## config.mk

```make
export PLATFORM = asap7
export DESIGN_NAME = video_dsm_dac
export DESIGN_NICKNAME = d
export VERILOG_FILES = /design/src/rtl/video_dsm_pkg.sv /design/src/rtl/video_dsm_lfsr.sv /design/src/rtl/video_dsm_dac.sv
export SDC_FILE = /design/constraint.sdc
export NUM_CORES = 1
export LEC_CHECK = 0
export ABC_AREA = 1
export BUFFER_PORTS_ARGS = -buffer_cell BUFx2_ASAP7_75t_R
export CAP_MARGIN = 20
export CORE_MARGIN = 1
export CORE_UTILIZATION = 60
export CORNER = BC
export CTS_CLUSTER_DIAMETER = 5
export CTS_CLUSTER_SIZE = 16
export DETAILED_ROUTE_END_ITERATION = 8
export HOLD_SLACK_MARGIN = 12.0
export PLACE_DENSITY = 0.82
export SETUP_SLACK_MARGIN = 30.0
export SYNTH_ARGS = -nofsm -noshare
export SYNTH_HDL_FRONTEND = slang
export SYNTH_HIERARCHICAL = 1
export SYNTH_MINIMUM_KEEP_SIZE = 0
export SYNTH_SLANG_ARGS = --single-unit
```

## constraint.sdc

```tcl
# times in ps, capacitances in fF
create_clock -name CK_i -period 370 [get_ports CK_i]
set_input_delay 37 -clock CK_i [delete_from_list [all_inputs] [get_ports CK_i]]
set_output_delay 37 -clock CK_i [all_outputs]
set_load 5 [all_outputs]
```

## src/rtl/video_dsm_pkg.sv

```systemverilog
// Shared widths, clamp limits, FSM encoding and LFSR taps for the
// composite-video delta-sigma DAC.
package video_dsm_pkg;

    localparam int C_VW = 6;   // video code width
    localparam int C_FW = 2;   // dither width
    localparam int C_AW = 8;   // accumulator width
    localparam int C_LW = 16;  // LFSR width

    localparam logic [C_VW-1:0] C_CLAMP_LO = 6'd0;
    localparam logic [C_VW-1:0] C_CLAMP_HI = 6'd63;

    // x^16 + x^14 + x^13 + x^11 + 1, left-shifting form (state bits 15,13,12,10)
    localparam logic [C_LW-1:0] C_LFSR_TAPS = 16'hB400;

    typedef enum logic {
        ST_MUTE = 1'b0,
        ST_RUN  = 1'b1
    } state_e;

endpackage

```

## src/rtl/video_dsm_lfsr.sv

```systemverilog
// 16-bit Fibonacci LFSR used as the modulator dither source.
// Only instantiated when VIDEO_DSM_DITHER_EN is defined.
module video_dsm_lfsr
    import video_dsm_pkg::*;
#(
    parameter logic [C_LW-1:0] C_SEED = 16'hACE1
) (
    input  logic            clk_i,
    input  logic            rst_i,
    input  logic            en_i,
    output logic [C_LW-1:0] state_o
);

    logic [C_LW-1:0] lfsr_q, lfsr_d;
    logic            fb;

    always_comb begin
        fb     = ^(lfsr_q & C_LFSR_TAPS);
        lfsr_d = lfsr_q;
        if (en_i) begin
            lfsr_d = {lfsr_q[C_LW-2:0], fb};
        end
    end

    always_ff @(posedge clk_i) begin
        if (rst_i) begin
            lfsr_q <= C_SEED;
        end else begin
            lfsr_q <= lfsr_d;
        end
    end

    assign state_o = lfsr_q;

endmodule

```

## src/rtl/video_dsm_dac.sv

```systemverilog
// Video code -> gain/offset trim with saturation -> first-order delta-sigma bitstream.
// Optional dither from an LFSR when VIDEO_DSM_DITHER_EN is defined.
module video_dsm_dac
    import video_dsm_pkg::*;
#(
    parameter logic [4:0]        C_GAIN      = 5'd16,
    parameter logic signed [5:0] C_OFS       = 6'sd0,
    parameter logic [3:0]        C_MUTE_FR   = 4'd2,
    parameter logic [C_LW-1:0]   C_LFSR_SEED = 16'hACE1
) (
    input  logic            CK_i,
    input  logic            RST_i,
    input  logic            CK_EE_i,
    input  logic [C_VW-1:0] VIDEOs_i,
    input  logic            HVcy_i,
    output logic            DAC_o,
    output logic            MUTE_o,
    output logic            SAT_o
);

    logic [C_VW-1:0] samp_q, samp_d;
    logic [C_VW-1:0] prev_q, prev_d;
    logic [C_VW-1:0] x_q, x_d;
    logic            sat_q, sat_d;
    logic [C_AW-1:0] acc_q, acc_d;
    logic            c_q, c_d;
    logic            dac_q, dac_d;
    state_e          state_q, state_d;
    logic [3:0]      frctr_q, frctr_d;
    logic            mute_q, mute_d;

    logic [10:0]     prod;
    logic [6:0]      p;
    logic signed [8:0] t;
    logic            clamp;
    logic [C_VW-1:0] xm;
    logic [C_FW-1:0] dith;
    logic [C_AW:0]   acc_sum;
    logic            hv;

    // s1: capture the pixel-rate sample
    always_comb begin
        samp_d = samp_q;
        if (CK_EE_i) begin
            samp_d = VIDEOs_i;
        end
        prev_d = samp_q;
    end

    // s2: trim and clamp; SAT fires only when a changed sample clamps
    always_comb begin
        prod  = {5'b0, samp_q} * {6'b0, C_GAIN};
        p     = 7'(prod >> 4);
        t     = $signed({2'b00, p}) + $signed({{3{C_OFS[5]}}, C_OFS});
        clamp = 1'b0;
        x_d   = t[C_VW-1:0];
        if (t < 9'sd0) begin
            x_d   = C_CLAMP_LO;
            clamp = 1'b1;
        end else if (t > 9'sd63) begin
            x_d   = C_CLAMP_HI;
            clamp = 1'b1;
        end
        sat_d = clamp && (samp_q != prev_q);
    end

    // FSM next state
    assign hv = HVcy_i && CK_EE_i;

    always_comb begin
        state_d = state_q;
        frctr_d = frctr_q;
        case (state_q)
            ST_MUTE: begin
                if (C_MUTE_FR == 4'd0) begin
                    state_d = ST_RUN;
                end else if (hv) begin
                    frctr_d = frctr_q + 4'd1;
                    if (frctr_q == C_MUTE_FR - 4'd1) begin
                        state_d = ST_RUN;
                    end
                end
            end
            ST_RUN:  state_d = ST_RUN;
            default: state_d = ST_MUTE;
        endcase
    end

    // FSM outputs: MUTE_o tracks the next state so it lands with the state flop
    always_comb begin
        mute_d = (state_d != ST_RUN);
        xm     = (state_q == ST_RUN) ? x_q : '0;
    end

`ifdef VIDEO_DSM_DITHER_EN
    logic [C_LW-1:0] lfsr_state;
    logic            unused_lfsr_hi;

    video_dsm_lfsr #(
        .C_SEED (C_LFSR_SEED)
    ) u_lfsr (
        .clk_i   (CK_i),
        .rst_i   (RST_i),
        .en_i    (1'b1),
        .state_o (lfsr_state)
    );

    assign unused_lfsr_hi = ^lfsr_state[C_LW-1:C_FW];
    // muted output must stay exactly 0, so dither is gated by state
    assign dith = (state_q == ST_RUN) ? lfsr_state[C_FW-1:0] : '0;
`else
    logic unused_seed;
    assign unused_seed = ^C_LFSR_SEED;
    assign dith        = '0;
`endif

    // s3: first-order modulator; carry out is the bitstream
    always_comb begin
        acc_sum = {1'b0, acc_q} + {1'b0, xm, 2'b00} + {{(C_AW+1-C_FW){1'b0}}, dith};
        acc_d   = acc_sum[C_AW-1:0];
        c_d     = acc_sum[C_AW];
        dac_d   = c_q;
    end

    always_ff @(posedge CK_i) begin
        if (RST_i) begin
            samp_q  <= '0;
            prev_q  <= '0;
            x_q     <= '0;
            sat_q   <= 1'b0;
            acc_q   <= '0;
            c_q     <= 1'b0;
            dac_q   <= 1'b0;
            state_q <= ST_MUTE;
            frctr_q <= '0;
            mute_q  <= 1'b1;
        end else begin
            samp_q  <= samp_d;
            prev_q  <= prev_d;
            x_q     <= x_d;
            sat_q   <= sat_d;
            acc_q   <= acc_d;
            c_q     <= c_d;
            dac_q   <= dac_d;
            state_q <= state_d;
            frctr_q <= frctr_d;
            mute_q  <= mute_d;
        end
    end

    assign DAC_o  = dac_q;
    assign MUTE_o = mute_q;
    assign SAT_o  = sat_q;

endmodule
```

After elaboration in Yosys (flattened, before gate mapping)
Cells that the tools add are included.
{ "op_classes": {"magnitude_cmp": 2, "eq_ne": 2, "bitwise": 2, "n_mux": 7, "addsub": 2, "reduce_logical": 4} }
{ "ops": {"columns": ["op", "count"], "rows": [
  ["$mux 6", 2],
  ["$add 8x8->9", 1],
  ["$gt 6x6->1 const B", 1],
  ["$lt 6x1->1 const B", 1],
  ["$ne 6x6->1", 1],
  ["$add 4x1->4 const B", 1],
  ["$eq 4x1->1 const B", 1],
  ["$mux 1", 4],
  ["$logic_and 1x1->1", 2],
  ["$not 1->1", 2],
  ["$pmux 1 s2", 1],
  ["$reduce_and 2->1", 1],
  ["$reduce_or 2->1", 1]
]} }
{ "totals": {"wordCells": 29, "ff_bits": 35, "output_inout_bits": 3, "input_bits": 10} }

Logic depth before layout (Yosys ltp)
Gate-level depths: netlist of the first run.
{ "logic_depth": {"depth_word": 5, "ltp_mapped": 8, "depth_no_buf": 7} }

Least setup slack after synthesis of the first run
No wires, ideal clock.
{ "synth_path": {"kind": "reg-to-reg", "start": "reg state_q", "end": "reg c_q", "path_buffers": 1, "synth_period_minus_slack_ps": 189.4, "setup_ps": 15.3, "arrival_ps": 174.1, "setup_slack_ps": 180.6, "path_stages_with_launch": 8, "t_required_ps": 354.7, "path_cell_list": "DFFHQNx1 > BUFx12f > NOR2x2 > NAND2x2 > FAx1 > AOI211x1 > OR3x1 > AOI21x1"} }
{ "synth_via": {"elab_chain_len": 2} }
{ "synth_lines": {"columns": ["element", "line", "text"], "rows": [
  ["start, declared", "video_dsm_dac.sv:28", "state_e state_q, state_d;"],
  ["start signal, assigned", "video_dsm_dac.sv:145", "state_q <= state_d;"],
  ["$mux 6", "video_dsm_dac.sv:92", "xm = (state_q == ST_RUN) ? x_q : '0;"],
  ["$add 8x8->9", "video_dsm_dac.sv:119", "acc_sum = {1'b0, acc_q} + {1'b0, xm, 2'b00} + {{(C_AW+1-C_FW){1'b0}}, dith};"],
  ["end signal, assigned", "video_dsm_dac.sv:132", "c_q <= 1'b0;"],
  ["end signal, assigned", "video_dsm_dac.sv:143", "c_q <= c_d;"],
  ["end, declared", "video_dsm_dac.sv:26", "logic c_q, c_d;"]
]} }
Every way passes these cells.
A chain may end at the register's enable or synchronous reset.

Worst setup path after layout of the first run
{ "layout_path": {"start": "reg state_q", "end": "reg acc_q[6]"} }
{ "layout_via": {"elab_chain_len": 2} }
{ "layout_lines": {"columns": ["element", "line", "text"], "rows": [
  ["$mux 6", "video_dsm_dac.sv:92", null],
  ["$add 8x8->9", "video_dsm_dac.sv:119", null],
  ["end signal, assigned", "video_dsm_dac.sv:131", "acc_q <= '0;"],
  ["end signal, assigned", "video_dsm_dac.sv:142", "acc_q <= acc_d;"],
  ["end, declared", "video_dsm_dac.sv:25", "logic [C_AW-1:0] acc_q, acc_d;"]
]} }
Every way passes these cells.

==> impl_metrics.prom, run 1 <==
# TYPE chip_impl_metric gauge
chip_impl_metric{name="global_route.usage.total",unit="%"} 5.900
chip_impl_metric{name="flow.area_growth_from_synthesis",unit="%"} 9.749
chip_impl_metric{name="final_min_period_over_clock_period",unit="%"} 58.94
chip_impl_info{name="hold_path_class",value="input port to register"} 1
chip_impl_metric{name="drv_slew",unit=""} 0
chip_impl_metric{name="powerDensity",unit="nW/um2"} 9351
chip_impl_metric{name="placementRows",unit=""} 19
chip_impl_metric{name="chipWidth",unit="um"} 7.377
chip_impl_info{name="mostFrequentLayoutCell",value="DFFHQNx1_ASAP7_75t_R"} 1
chip_impl_info{name="cp-start-kind",value="register"} 1
chip_impl_info{name="tritoncts",value="built"} 1
chip_impl_info{name="crit_start",value="state_q$_SDFF_PP0_"} 1
chip_impl_metric{name="min_period",unit="ps"} 218.1
chip_impl_metric{name="cts_sinks",unit=""} 26
chip_impl_metric{name="drive_above_1_share",unit="%"} 29.79
chip_impl_metric{name="worst_skew_pair.late_latency",unit="ps"} 37
chip_impl_metric{name="power",unit="uW"} 178.1
chip_impl_metric{name="nNetsFinal",unit=""} 153
chip_impl_metric{name="worst_slew_pin_slew",unit="ps"} 86.36
chip_impl_metric{name="timing.slew.headroom",unit="%"} 73.01
chip_impl_metric{name="post_synthesis_average_cell_area",unit="um2"} 0.1324
chip_impl_metric{name="gpl.final_weighted_congestion",unit=""} 0.4717
chip_impl_metric{name="crit_arrival",unit="ps"} 244
chip_impl_info{name="reg2reg_from",value="state_q$_SDFF_PP0_"} 1
chip_impl_metric{name="m4WireLength",unit="um"} 10
chip_impl_metric{name="vias",unit=""} 997
chip_impl_metric{name="yosysUniqueCellTypes",unit=""} 26
chip_impl_metric{name="vias_per_cell",unit=""} 5.570
chip_impl_metric{name="residual_antenna_violating_net_count_after_detailed_routing",unit=""} 0
chip_impl_metric{name="synth.yosys.seq_area_share",unit="%"} 43.70
chip_impl_metric{name="drv_cap",unit=""} 0
chip_impl_info{name="most_frequent_cells_in_the_layout",value="26 x DFFHQNx1_ASAP7_75t_R, 22 x INVx1_ASAP7_75t_R, 14 x NOR2x1_ASAP7_75t_R, 14 x BUFx2_ASAP7_75t_R, 9 x NAND2x1_ASAP7_75t_R"} 1
chip_impl_metric{name="routed-wl-m3",unit="um"} 118
chip_impl_metric{name="routed_wire_length_per_instance",unit="um"} 1.240
chip_impl_metric{name="initial_utilization",unit="%"} 63.26
chip_impl_metric{name="overall_routed_net_length",unit="um"} 222
chip_impl_metric{name="timing.final.setup_violations",unit=""} 0
chip_impl_metric{name="synthesis.area",unit="um2"} 17.35
chip_impl_metric{name="cts_resized",unit=""} 0
chip_impl_metric{name="worst_ep_required_time",unit="ps"} 396
chip_impl_metric{name="overall_die_area",unit="um2"} 54.42
chip_impl_metric{name="clk_path_buf_depth",unit=""} 2
chip_impl_metric{name="syn_inst",unit=""} 131
chip_impl_metric{name="totalNegativeSetupSlack",unit="ps"} 0
chip_impl_metric{name="maxClockFrequency",unit="MHz"} 4586
chip_impl_metric{name="first_pass_iters",unit=""} 2
chip_impl_info{name="critPathCaptureType",value="register"} 1
chip_impl_metric{name="core_area",unit="um2"} 27.43
chip_impl_metric{name="clk_transition_reported_paths",unit="ps"} 32
chip_impl_metric{name="ys_warn_count",unit=""} 32
chip_impl_metric{name="ant_diodes",unit=""} 0
chip_impl_metric{name="wire_length_on_m2",unit="um"} 86
chip_impl_info{name="outcome",value="complete, no violations"} 1
chip_impl_metric{name="num_io_pins",unit=""} 13
chip_impl_metric{name="synth.ff_latch_count",unit=""} 26
chip_impl_info{name="timing.setup.critical_path_class",value="register to register"} 1
chip_impl_metric{name="crit_fanout",unit=""} 8
chip_impl_metric{name="syn-num-nets",unit=""} 142
chip_impl_metric{name="peakVddDrop",unit="mV"} 4.952
chip_impl_metric{name="layout.filler_cells",unit=""} 150
chip_impl_metric{name="cts_h_tree_depth",unit=""} 1
chip_impl_metric{name="cts_setup_buffers",unit=""} 0
chip_impl_metric{name="globalRouteOverflowTotal",unit=""} 0
chip_impl_metric{name="buffer_ports.inserted",unit=""} 11
chip_impl_metric{name="final_hold_viol_count",unit=""} 0
chip_impl_info{name="worst_hold_startpoint",value="VIDEOs_i[0]"} 1
chip_impl_metric{name="post-dp-hpwl",unit="um"} 181.6
chip_impl_metric{name="cts-buffers-inserted",unit=""} 3
chip_impl_info{name="rsz_0062_raised_after_global_routing",value="no"} 1
chip_impl_info{name="ctsRootBufferMaster",value="BUFx2_ASAP7_75t_R"} 1
chip_impl_metric{name="grt_pass1_wl",unit="um"} 406
chip_impl_metric{name="drc",unit=""} 0
chip_impl_metric{name="maximum_number_of_pins_on_one_net_before_global_route_repair",unit=""} 15
chip_impl_metric{name="finalClockSkew",unit="ps"} 2.958
chip_impl_metric{name="cts_hold_buf",unit=""} 0
chip_impl_metric{name="grt_pass1_vias",unit=""} 1088
chip_impl_metric{name="detail_route.iter0.violations",unit=""} 12
chip_impl_metric{name="total_leakage_power",unit="nW"} 11.39
chip_impl_metric{name="die_height",unit="um"} 7.377
## registers in the layout, indices dropped and copies added (netlist names)
name     flops
DAC_o        1
MUTE_o       1
acc_q        6
c_q          1
frctr_q      4
prev_d       6
prev_q       6
state_q      1
## per-stage QoR
| stage | instances | worst slack [ps] | hold WS (ps) | area (um2) | utilization (%) |
|---|---|---|---|---|---|
| 3_3_place_gp | 175 | 160.2 | 34.19 | 18.71 | 68.21 |
| 4_1_cts | 179 | 151.9 | 16.58 | 19.04 | 69.43 |
| 2_1_floorplan | 131 | 180.6 | 32.84 | 17.35 | - |
| 5_1_grt | 179 | 143.0 | 15.34 | 19.04 | 69.43 |
| 3_5_place_dp | 175 | 154.9 | 34.33 | 18.71 | 68.21 |
| 6_report | 179 | 151.9 | 16.86 | 19.04 | 69.43 |
## critical path, stage by stage (launching register included)
cell,delay (ps)
DFFHQNx1_ASAP7_75t_R,75
NOR2x1_ASAP7_75t_R,20
INVx1_ASAP7_75t_R,12
FAx1_ASAP7_75t_R,29
AOI211x1_ASAP7_75t_R,32
OR3x1_ASAP7_75t_R,28
AOI21x1_ASAP7_75t_R,9
## cell type report
cell class | instances | area, um2 | share of cell area (%)
clock buffer | 4 | 0.3353 | 1.761
tie | 1 | 0.04374 | 0.2297
tap | 38 | 1.108 | 5.819
multi-input combinational | 76 | 8.063 | 42.34
timing repair buffer | 11 | 0.8019 | 4.211
inverter | 23 | 1.108 | 5.819
sequential | 26 | 7.582 | 39.82
## logic make-up after synthesis
family / share of synthesized area, %
AND/OR/NAND/NOR: 25.63
AO/OA/AOI/OAI: 18.74
buffers and inverters: 9.580
flip-flops: 43.70
XOR/XNOR: 0.9244
adder cells (fa/ha/maj): 1.176
other: 0.2521
## worst paths after layout
| path | endpoint | slack (ps) | cells past startpoint |
|---|---|---|---|
| setup / recovery | acc_q[6]$_SDFF_PP0_ | 152 | 6 |
| hold reg to reg | DAC_o$_SDFF_PP0_ | 36 | 1 |
| setup reg to reg | acc_q[6]$_SDFF_PP0_ | 152 | 6 |
| hold / removal | prev_d[0]$_SDFFE_PP0P_ | 17 | 2 |
## synth_stat cells, drive strengths merged
master | instances | area, um2
DFFHQN | 26 | 7.582
INV | 23 | 1.108
NOR2 | 17 | 1.662
NAND2 | 11 | 1.079
AOI21 | 7 | 0.8165
AND2 | 6 | 0.6415
AND3 | 6 | 0.5395
OA211 | 6 | 0.6998
AO21 | 5 | 0.4666
BUF | 5 | 0.5540
OA21 | 5 | 0.5103
OAI21 | 5 | 0.5832
OR3 | 3 | 0.2624
AND4 | 1 | 0.1021
AOI211 | 1 | 0.1750
FA | 1 | 0.2041
NOR3 | 1 | 0.1604
TIELO | 1 | 0.04374
XOR2 | 1 | 0.1604
## report_power, final
group	total [mW]	switching (mW)	internal (mW)
clock network	0.0491	0.0315	0.0176
registers	0.113	0.00314	0.110
logic	0.0162	0.00869	0.00748
total	0.178	0.0433	0.135
## layer usage
metal,global-route usage [%],part of all wire (%),up-vias
M1,-,-,428
M2,11.43,39,526
M3,13.14,53,31
M4,1.676,4.5,12
M5,2.284,3.2,0
M6,0,0,0
M7,0,0,-
Power figures use the tool's default switching activity.
==> inputs of run 2 (changes only) <==
- CORE_UTILIZATION: 60 -> 52
- PLACE_DENSITY: 0.82 -> 0.76
- clock period: 370 -> 190 ps (I/O delays scaled with it)
==> run 2 against run 1 <==
Net effect: via count rose by 11%; sequential power rose by 94%; core utilization fell by 4.3 points; non-clock buffer count increased by 22; critical path depth up 2; setup slack worse by 140 ps; clock-buffer cell count fell by 1; final area rose by 11%; fmax is 23% higher; clock skew is 0.16 ps higher; critical endpoint is now acc_q[7]$_SDFF_PP0_.
==> impl_metrics.prom, run 2 (same netlist as run 1, synthesis figures left out) <==
# TYPE chip_impl_metric gauge
chip_impl_metric{name="final_min_period_over_clock_period",unit="%"} 93.54
chip_impl_metric{name="finalClockSkew",unit="ps"} 3.120
chip_impl_metric{name="post-route-worst-setup-slack",unit="ps"} 12.28
chip_impl_metric{name="residual_antenna_violating_net_count_after_detailed_routing",unit=""} 0
chip_impl_metric{name="placementRows",unit=""} 21
chip_impl_metric{name="globalRouteOverflowTotal",unit=""} 0
chip_impl_metric{name="pre_cts_slack",unit="ps"} 6.089
chip_impl_metric{name="overall_die_area",unit="um2"} 60.47
chip_impl_metric{name="nNetsFinal",unit=""} 175
chip_impl_metric{name="post-dp-hpwl",unit="um"} 177
chip_impl_metric{name="vias",unit=""} 1109
chip_impl_metric{name="overall_routed_net_length",unit="um"} 249
chip_impl_info{name="hold_path_class",value="input port to register"} 1
chip_impl_metric{name="grt_pass1_vias",unit=""} 1097
chip_impl_metric{name="cts_sinks",unit=""} 26
chip_impl_metric{name="routed_wire_length_per_instance",unit="um"} 1.215
chip_impl_metric{name="layout.filler_cells",unit=""} 160
chip_impl_metric{name="min_period",unit="ps"} 177.7
chip_impl_metric{name="drc",unit=""} 0
chip_impl_info{name="ctsRootBufferMaster",value="BUFx2_ASAP7_75t_R"} 1
chip_impl_metric{name="worst_slew_pin_slew",unit="ps"} 72.24
chip_impl_metric{name="maximum_number_of_pins_on_one_net_before_global_route_repair",unit=""} 16
chip_impl_metric{name="clkPwrFrac",unit="%"} 25.8
chip_impl_metric{name="seq_power_share",unit="%"} 62.6
chip_impl_metric{name="ant_diodes",unit=""} 0
chip_impl_metric{name="maxClockFrequency",unit="MHz"} 5627
chip_impl_metric{name="drive_above_1_share",unit="%"} 41.10
chip_impl_metric{name="cts_h_tree_depth",unit=""} 1
chip_impl_metric{name="switching_power",unit="uW"} 90.76
chip_impl_metric{name="gpl.final_weighted_congestion",unit=""} 0.4908
chip_impl_info{name="timing.setup.critical_path_class",value="register to register"} 1
chip_impl_info{name="mostFrequentLayoutCell",value="BUFx2_ASAP7_75t_R"} 1
chip_impl_metric{name="cts-buffers-inserted",unit=""} 3
chip_impl_metric{name="buffer_ports.inserted",unit=""} 11
chip_impl_metric{name="die_height",unit="um"} 7.776
chip_impl_info{name="rsz_0062_raised_after_global_routing",value="yes"} 1
chip_impl_info{name="crit_start",value="state_q$_SDFF_PP0_"} 1
chip_impl_info{name="outcome",value="complete, no violations"} 1
chip_impl_metric{name="grt_pass1_wl",unit="um"} 424
chip_impl_metric{name="total_leakage_power",unit="nW"} 13.27
chip_impl_metric{name="chipWidth",unit="um"} 7.776
chip_impl_metric{name="vias_per_cell",unit=""} 5.410
chip_impl_metric{name="timing.reg2reg.worst_path_depth",unit=""} 8
chip_impl_metric{name="first_pass_iters",unit=""} 2
chip_impl_metric{name="crit_fanout",unit=""} 7
chip_impl_metric{name="clk_transition_reported_paths",unit="ps"} 34
chip_impl_metric{name="netSwitchingFraction",unit="%"} 25.92
chip_impl_info{name="tritoncts",value="built"} 1
chip_impl_metric{name="timing.slew.headroom",unit="%"} 77.42
chip_impl_info{name="worst_hold_startpoint",value="RST_i"} 1
chip_impl_metric{name="detail_route.iter0.violations",unit=""} 6
chip_impl_metric{name="core_area",unit="um2"} 32.46
chip_impl_metric{name="drv_cap",unit=""} 0
chip_impl_metric{name="crit_arrival",unit="ps"} 206
chip_impl_metric{name="peakVddDrop",unit="mV"} 8.588
chip_impl_metric{name="global_route.usage.total",unit="%"} 5.496
chip_impl_metric{name="drv_slew",unit=""} 0
chip_impl_info{name="critPathCaptureType",value="register"} 1
chip_impl_metric{name="initial_utilization",unit="%"} 53.46
chip_impl_metric{name="worst_ep_required_time",unit="ps"} 219
chip_impl_info{name="reg2reg_from",value="state_q$_SDFF_PP0_"} 1
chip_impl_metric{name="final_hold_viol_count",unit=""} 0
chip_impl_metric{name="worst_hold_path.num_cells",unit=""} 4
chip_impl_metric{name="totalNegativeSetupSlack",unit="ps"} 0
chip_impl_metric{name="powerDensity",unit="nW/um2"} 16580
chip_impl_metric{name="cellInternalPower",unit="uW"} 259.4
chip_impl_metric{name="combinational_power_share",unit="%"} 11.6
chip_impl_metric{name="holdWs",unit="ps"} 20.09
chip_impl_info{name="cp-start-kind",value="register"} 1
chip_impl_metric{name="clk_path_buf_depth",unit=""} 2
chip_impl_metric{name="flow.area_growth_from_synthesis",unit="%"} 21.77
chip_impl_info{name="most_frequent_cells_in_the_layout",value="29 x BUFx2_ASAP7_75t_R, 25 x DFFHQNx1_ASAP7_75t_R, 21 x INVx1_ASAP7_75t_R"} 1
chip_impl_metric{name="num_io_pins",unit=""} 13
chip_impl_metric{name="worst_skew_pair.late_latency",unit="ps"} 38
chip_impl_metric{name="timing.final.setup_violations",unit=""} 0
[run 2: layer usage]
metal	wire, um	GRT usage (%)	vias to the layer above
M4	15	2.521	14
M1	-	-	472
M5	9	1.744	0
M6	0	0	0
M7	0	0	-
M3	132	12.34	38
M2	91	10.12	585
[run 2: worst max-delay path, cell delays in order, from the launching register on]
cell	delay [ps]
DFFHQNx2_ASAP7_75t_R	58
BUFx6f_ASAP7_75t_R	20
INVx8_ASAP7_75t_R	6
AO21x2_ASAP7_75t_R	20
AND2x4_ASAP7_75t_R	18
NAND2x2_ASAP7_75t_R	8
OAI21x1_ASAP7_75t_R	11
AND2x4_ASAP7_75t_R	18
NOR2x2_ASAP7_75t_R	6
[run 2: final timing paths]
check | end | slack (ps)
min | acc_q[5]$_SDFF_PP0_ | 20
max reg2reg | acc_q[7]$_SDFF_PP0_ | 12
min reg2reg | DAC_o$_SDFF_PP0_ | 35
max | acc_q[7]$_SDFF_PP0_ | 12
[run 2: timing repair]
action	CTS	global route
setup buffers	3	1
pin swaps	1	3
setup endpoints to repair	5	5
hold buffers	15	0
gates cloned	0	0
hold endpoints to repair	16	0
gates resized for setup	4	1
[run 2: through the flow]
step                util [%]  power [mW]  std cells  instance area [um2]
floorplan                  -      0.2543        131                17.39
CTS                    64.51      0.3512        204                20.94
finish                 65.09      0.3502        205                21.13
detailed placement     59.03      0.2602        182                19.16
global route           65.09      0.3593        205                21.13
global placement       59.03      0.2597        182                19.16
[run 2: power by group through the flow]
stage / Sequential, mW / Clock (mW) / Combinational (mW)
CTS: 0.219 / 0.0916 / 0.0403
detailed placement: 0.227 / 0 / 0.0333
global route: 0.220 / 0.0970 / 0.0425
finish: 0.219 / 0.0902 / 0.0408
floorplan: 0.226 / 0 / 0.0282
global placement: 0.227 / 0 / 0.0328
[run 2: area by class of cell]
| cell class | count | area (um2) | share of cell area [%] |
|---|---|---|---|
| timing repair buffer | 33 | 2.624 | 12.42 |
| tap | 42 | 1.225 | 5.797 |
| sequential | 26 | 7.596 | 35.96 |
| multi-input combinational | 76 | 8.223 | 38.92 |
| inverter | 23 | 1.123 | 5.314 |
| tie | 1 | 0.04374 | 0.2070 |
| clock buffer | 3 | 0.2187 | 1.035 |
| clock inverter | 1 | 0.07290 | 0.3451 |
==> inputs of run 3 (changes only) <==
- CORE_MARGIN: 1 -> 1.2
- RECOVER_POWER: not set -> 25
==> run 3 against run 2 <==
Net effect: cell count fell by 0.49%; critical path depth shrank 1; setup slack improved by 5.8 ps; fmax is 3.4% higher; hold slack better by 2.6 ps; final area grew 0.48%; power fell by 3.1%; sequential power barely moved; routed wire length is 4.0% lower; critical path type unchanged.
==> impl_metrics.prom, run 3 (same netlist as run 1, synthesis figures left out) <==
# TYPE chip_impl_metric gauge
chip_impl_info{name="outcome",value="complete, no violations"} 1
chip_impl_info{name="ctsRootBufferMaster",value="BUFx2_ASAP7_75t_R"} 1
chip_impl_metric{name="grt_pass1_wl",unit="um"} 413
chip_impl_metric{name="globalRouteOverflowTotal",unit=""} 0
chip_impl_metric{name="buffer_ports.inserted",unit=""} 11
chip_impl_metric{name="overall_die_area",unit="um2"} 66.85
chip_impl_metric{name="timing.slew.headroom",unit="%"} 77.04
chip_impl_metric{name="num_io_pins",unit=""} 13
chip_impl_metric{name="grt_pass1_vias",unit=""} 1093
chip_impl_metric{name="flow.area_growth_from_synthesis",unit="%"} 22.35
chip_impl_metric{name="cellInternalPower",unit="uW"} 256.6
chip_impl_metric{name="layout.filler_cells",unit=""} 166
chip_impl_metric{name="worst_slew_pin_slew",unit="ps"} 73.48
chip_impl_metric{name="routed_wire_length_per_instance",unit="um"} 1.172
chip_impl_metric{name="detail_route.iter0.violations",unit=""} 7
chip_impl_metric{name="core_area",unit="um2"} 30.91
chip_impl_metric{name="vias_per_cell",unit=""} 5.422
chip_impl_metric{name="drc",unit=""} 0
chip_impl_metric{name="clk_path_buf_depth",unit=""} 2
chip_impl_metric{name="netSwitchingFraction",unit="%"} 24.42
chip_impl_info{name="mostFrequentLayoutCell",value="BUFx2_ASAP7_75t_R"} 1
chip_impl_metric{name="gpl.final_weighted_congestion",unit=""} 0.4841
chip_impl_metric{name="final_min_period_over_clock_period",unit="%"} 90.48
chip_impl_metric{name="cts-buffers-inserted",unit=""} 3
chip_impl_metric{name="powerDensity",unit="nW/um2"} 15990
chip_impl_metric{name="worst_ep_required_time",unit="ps"} 218
chip_impl_metric{name="finalClockSkew",unit="ps"} 2.637
chip_impl_info{name="tritoncts",value="built"} 1
chip_impl_metric{name="overall_routed_net_length",unit="um"} 239
chip_impl_metric{name="timing.final.setup_violations",unit=""} 0
chip_impl_metric{name="seq_power_share",unit="%"} 64.5
chip_impl_metric{name="ant_diodes",unit=""} 0
chip_impl_metric{name="maxClockFrequency",unit="MHz"} 5817
chip_impl_info{name="hold_path_class",value="input port to register"} 1
chip_impl_metric{name="die_height",unit="um"} 8.176
chip_impl_metric{name="initial_utilization",unit="%"} 56.13
chip_impl_metric{name="cts_h_tree_depth",unit=""} 1
chip_impl_metric{name="chipWidth",unit="um"} 8.176
chip_impl_info{name="timing.setup.critical_path_class",value="register to register"} 1
chip_impl_metric{name="nNetsFinal",unit=""} 177
chip_impl_metric{name="totalNegativeSetupSlack",unit="ps"} 0
chip_impl_metric{name="pre_cts_slack",unit="ps"} 11.07
chip_impl_info{name="critPathCaptureType",value="register"} 1
chip_impl_metric{name="drv_slew",unit=""} 0
chip_impl_metric{name="utilization",unit="%"} 68.68
chip_impl_metric{name="drive_above_1_share",unit="%"} 41.46
chip_impl_metric{name="min_period",unit="ps"} 171.9
chip_impl_metric{name="post-route-worst-setup-slack",unit="ps"} 18.09
chip_impl_metric{name="final_hold_viol_count",unit=""} 0
chip_impl_info{name="rsz_0062_raised_after_global_routing",value="yes"} 1
chip_impl_metric{name="crit_fanout",unit=""} 5
chip_impl_info{name="most_frequent_cells_in_the_layout",value="29 x BUFx2_ASAP7_75t_R, 25 x DFFHQNx1_ASAP7_75t_R, 21 x INVx1_ASAP7_75t_R"} 1
chip_impl_metric{name="first_pass_iters",unit=""} 2
chip_impl_metric{name="vias",unit=""} 1106
chip_impl_metric{name="drv_cap",unit=""} 0
chip_impl_metric{name="switching_power",unit="uW"} 82.90
chip_impl_metric{name="cts_sinks",unit=""} 26
chip_impl_metric{name="post-dp-hpwl",unit="um"} 179.6
chip_impl_metric{name="residual_antenna_violating_net_count_after_detailed_routing",unit=""} 0
chip_impl_metric{name="combinational_power_share",unit="%"} 12.2
chip_impl_metric{name="clkPwrFrac",unit="%"} 23.3
chip_impl_metric{name="maximum_number_of_pins_on_one_net_before_global_route_repair",unit=""} 14
chip_impl_metric{name="clk_transition_reported_paths",unit="ps"} 29
chip_impl_info{name="cp-start-kind",value="register"} 1
chip_impl_metric{name="crit_arrival",unit="ps"} 200
chip_impl_metric{name="global_route.usage.total",unit="%"} 4.733
chip_impl_metric{name="total_leakage_power",unit="nW"} 13.63
chip_impl_metric{name="placementRows",unit=""} 20
chip_impl_metric{name="peakVddDrop",unit="mV"} 9.728
chip_impl_metric{name="worst_skew_pair.late_latency",unit="ps"} 36
==> run 3: cell count changes in the layout (fill, tap and decap cells not counted) <==
cell | before | now
BUFx3_ASAP7_75t_R | 5 | 6
BUFx6f_ASAP7_75t_R | 2 | 3
INVx3_ASAP7_75t_R | 1 | 0
==> run 3: path summary, 6_finish.rpt <==
path         slack [ps]                    to               start  cells past startpoint
max                  18   acc_q[7]$_SDFF_PP0_  state_q$_SDFF_PP0_                      7
min                  23  prev_q[0]$_SDFF_PP0_               RST_i                      4
max reg2reg          18   acc_q[7]$_SDFF_PP0_  state_q$_SDFF_PP0_                      7
min reg2reg          34      DAC_o$_SDFF_PP0_      c_q$_SDFF_PP0_                      1
==> run 3: power groups by stage <==
stage	clock (mW)	combinational, mW	sequential (mW)
final	0.0791	0.0415	0.219
after global routing	0.0851	0.0437	0.219
after CTS	0.0799	0.0399	0.219
after detailed placement	0	0.0333	0.227
after global placement	0	0.0329	0.227
after floorplan	0	0.0282	0.226
==> run 3: cell type report <==
| cell class | instances | area [um2] | share of cell area, % |
|---|---|---|---|
| Multi-Input combinational cell | 76 | 8.223 | 38.74 |
| Tie cell | 1 | 0.04374 | 0.2060 |
| Clock buffer | 3 | 0.2187 | 1.030 |
| Timing Repair Buffer | 35 | 2.858 | 13.46 |
| Tap cell | 40 | 1.166 | 5.495 |
| Inverter | 23 | 1.123 | 5.288 |
| Sequential cell | 26 | 7.596 | 35.78 |
==> run 3: what timing repair did <==
item                                   in CTS  in global routing
endpoints found under the hold margin      15                  2
pin swaps                                   3                  9
resized for setup                           4                  3
hold buffers                               13                  2
setup buffers                               4                  2
setup endpoints to repair                   6                  8
==> run 3: through the flow <==
stage          hold slack, ps  power (mW)  instances  instance area, um2
3_5_place_dp            33.16      0.2602        180               19.10
2_1_floorplan           26.14      0.2543        131               17.39
4_1_cts                 12.26      0.3388        200               20.75
5_1_grt                 22.53      0.3483        204               21.23
6_report                22.72      0.3395        204               21.23
3_3_place_gp            33.02      0.2596        180               19.10
==> run 3: per-layer routing <==
| layer | routed length [um] | vias to the layer above | share of wire, % | global-route usage [%] |
|---|---|---|---|---|
| M7 | 0 | - | 0 | 0 |
| M6 | 0 | 0 | 0 | 0 |
| M5 | 10 | 0 | 4.2 | 2.355 |
| M4 | 13 | 10 | 5.4 | 1.780 |
| M3 | 121 | 31 | 51 | 9.778 |
| M2 | 94 | 590 | 39 | 9.270 |
| M1 | - | 475 | - | - |
==> run 3: worst max-delay path: stages, from the launching register on <==
cell and delay (ps):
DFFHQNx2_ASAP7_75t_R 56, BUFx6f_ASAP7_75t_R 22, OR3x1_ASAP7_75t_R 25, AND2x4_ASAP7_75t_R 19
NAND2x2_ASAP7_75t_R 8, OAI21x1_ASAP7_75t_R 10, AND2x4_ASAP7_75t_R 17, NOR2x2_ASAP7_75t_R 6
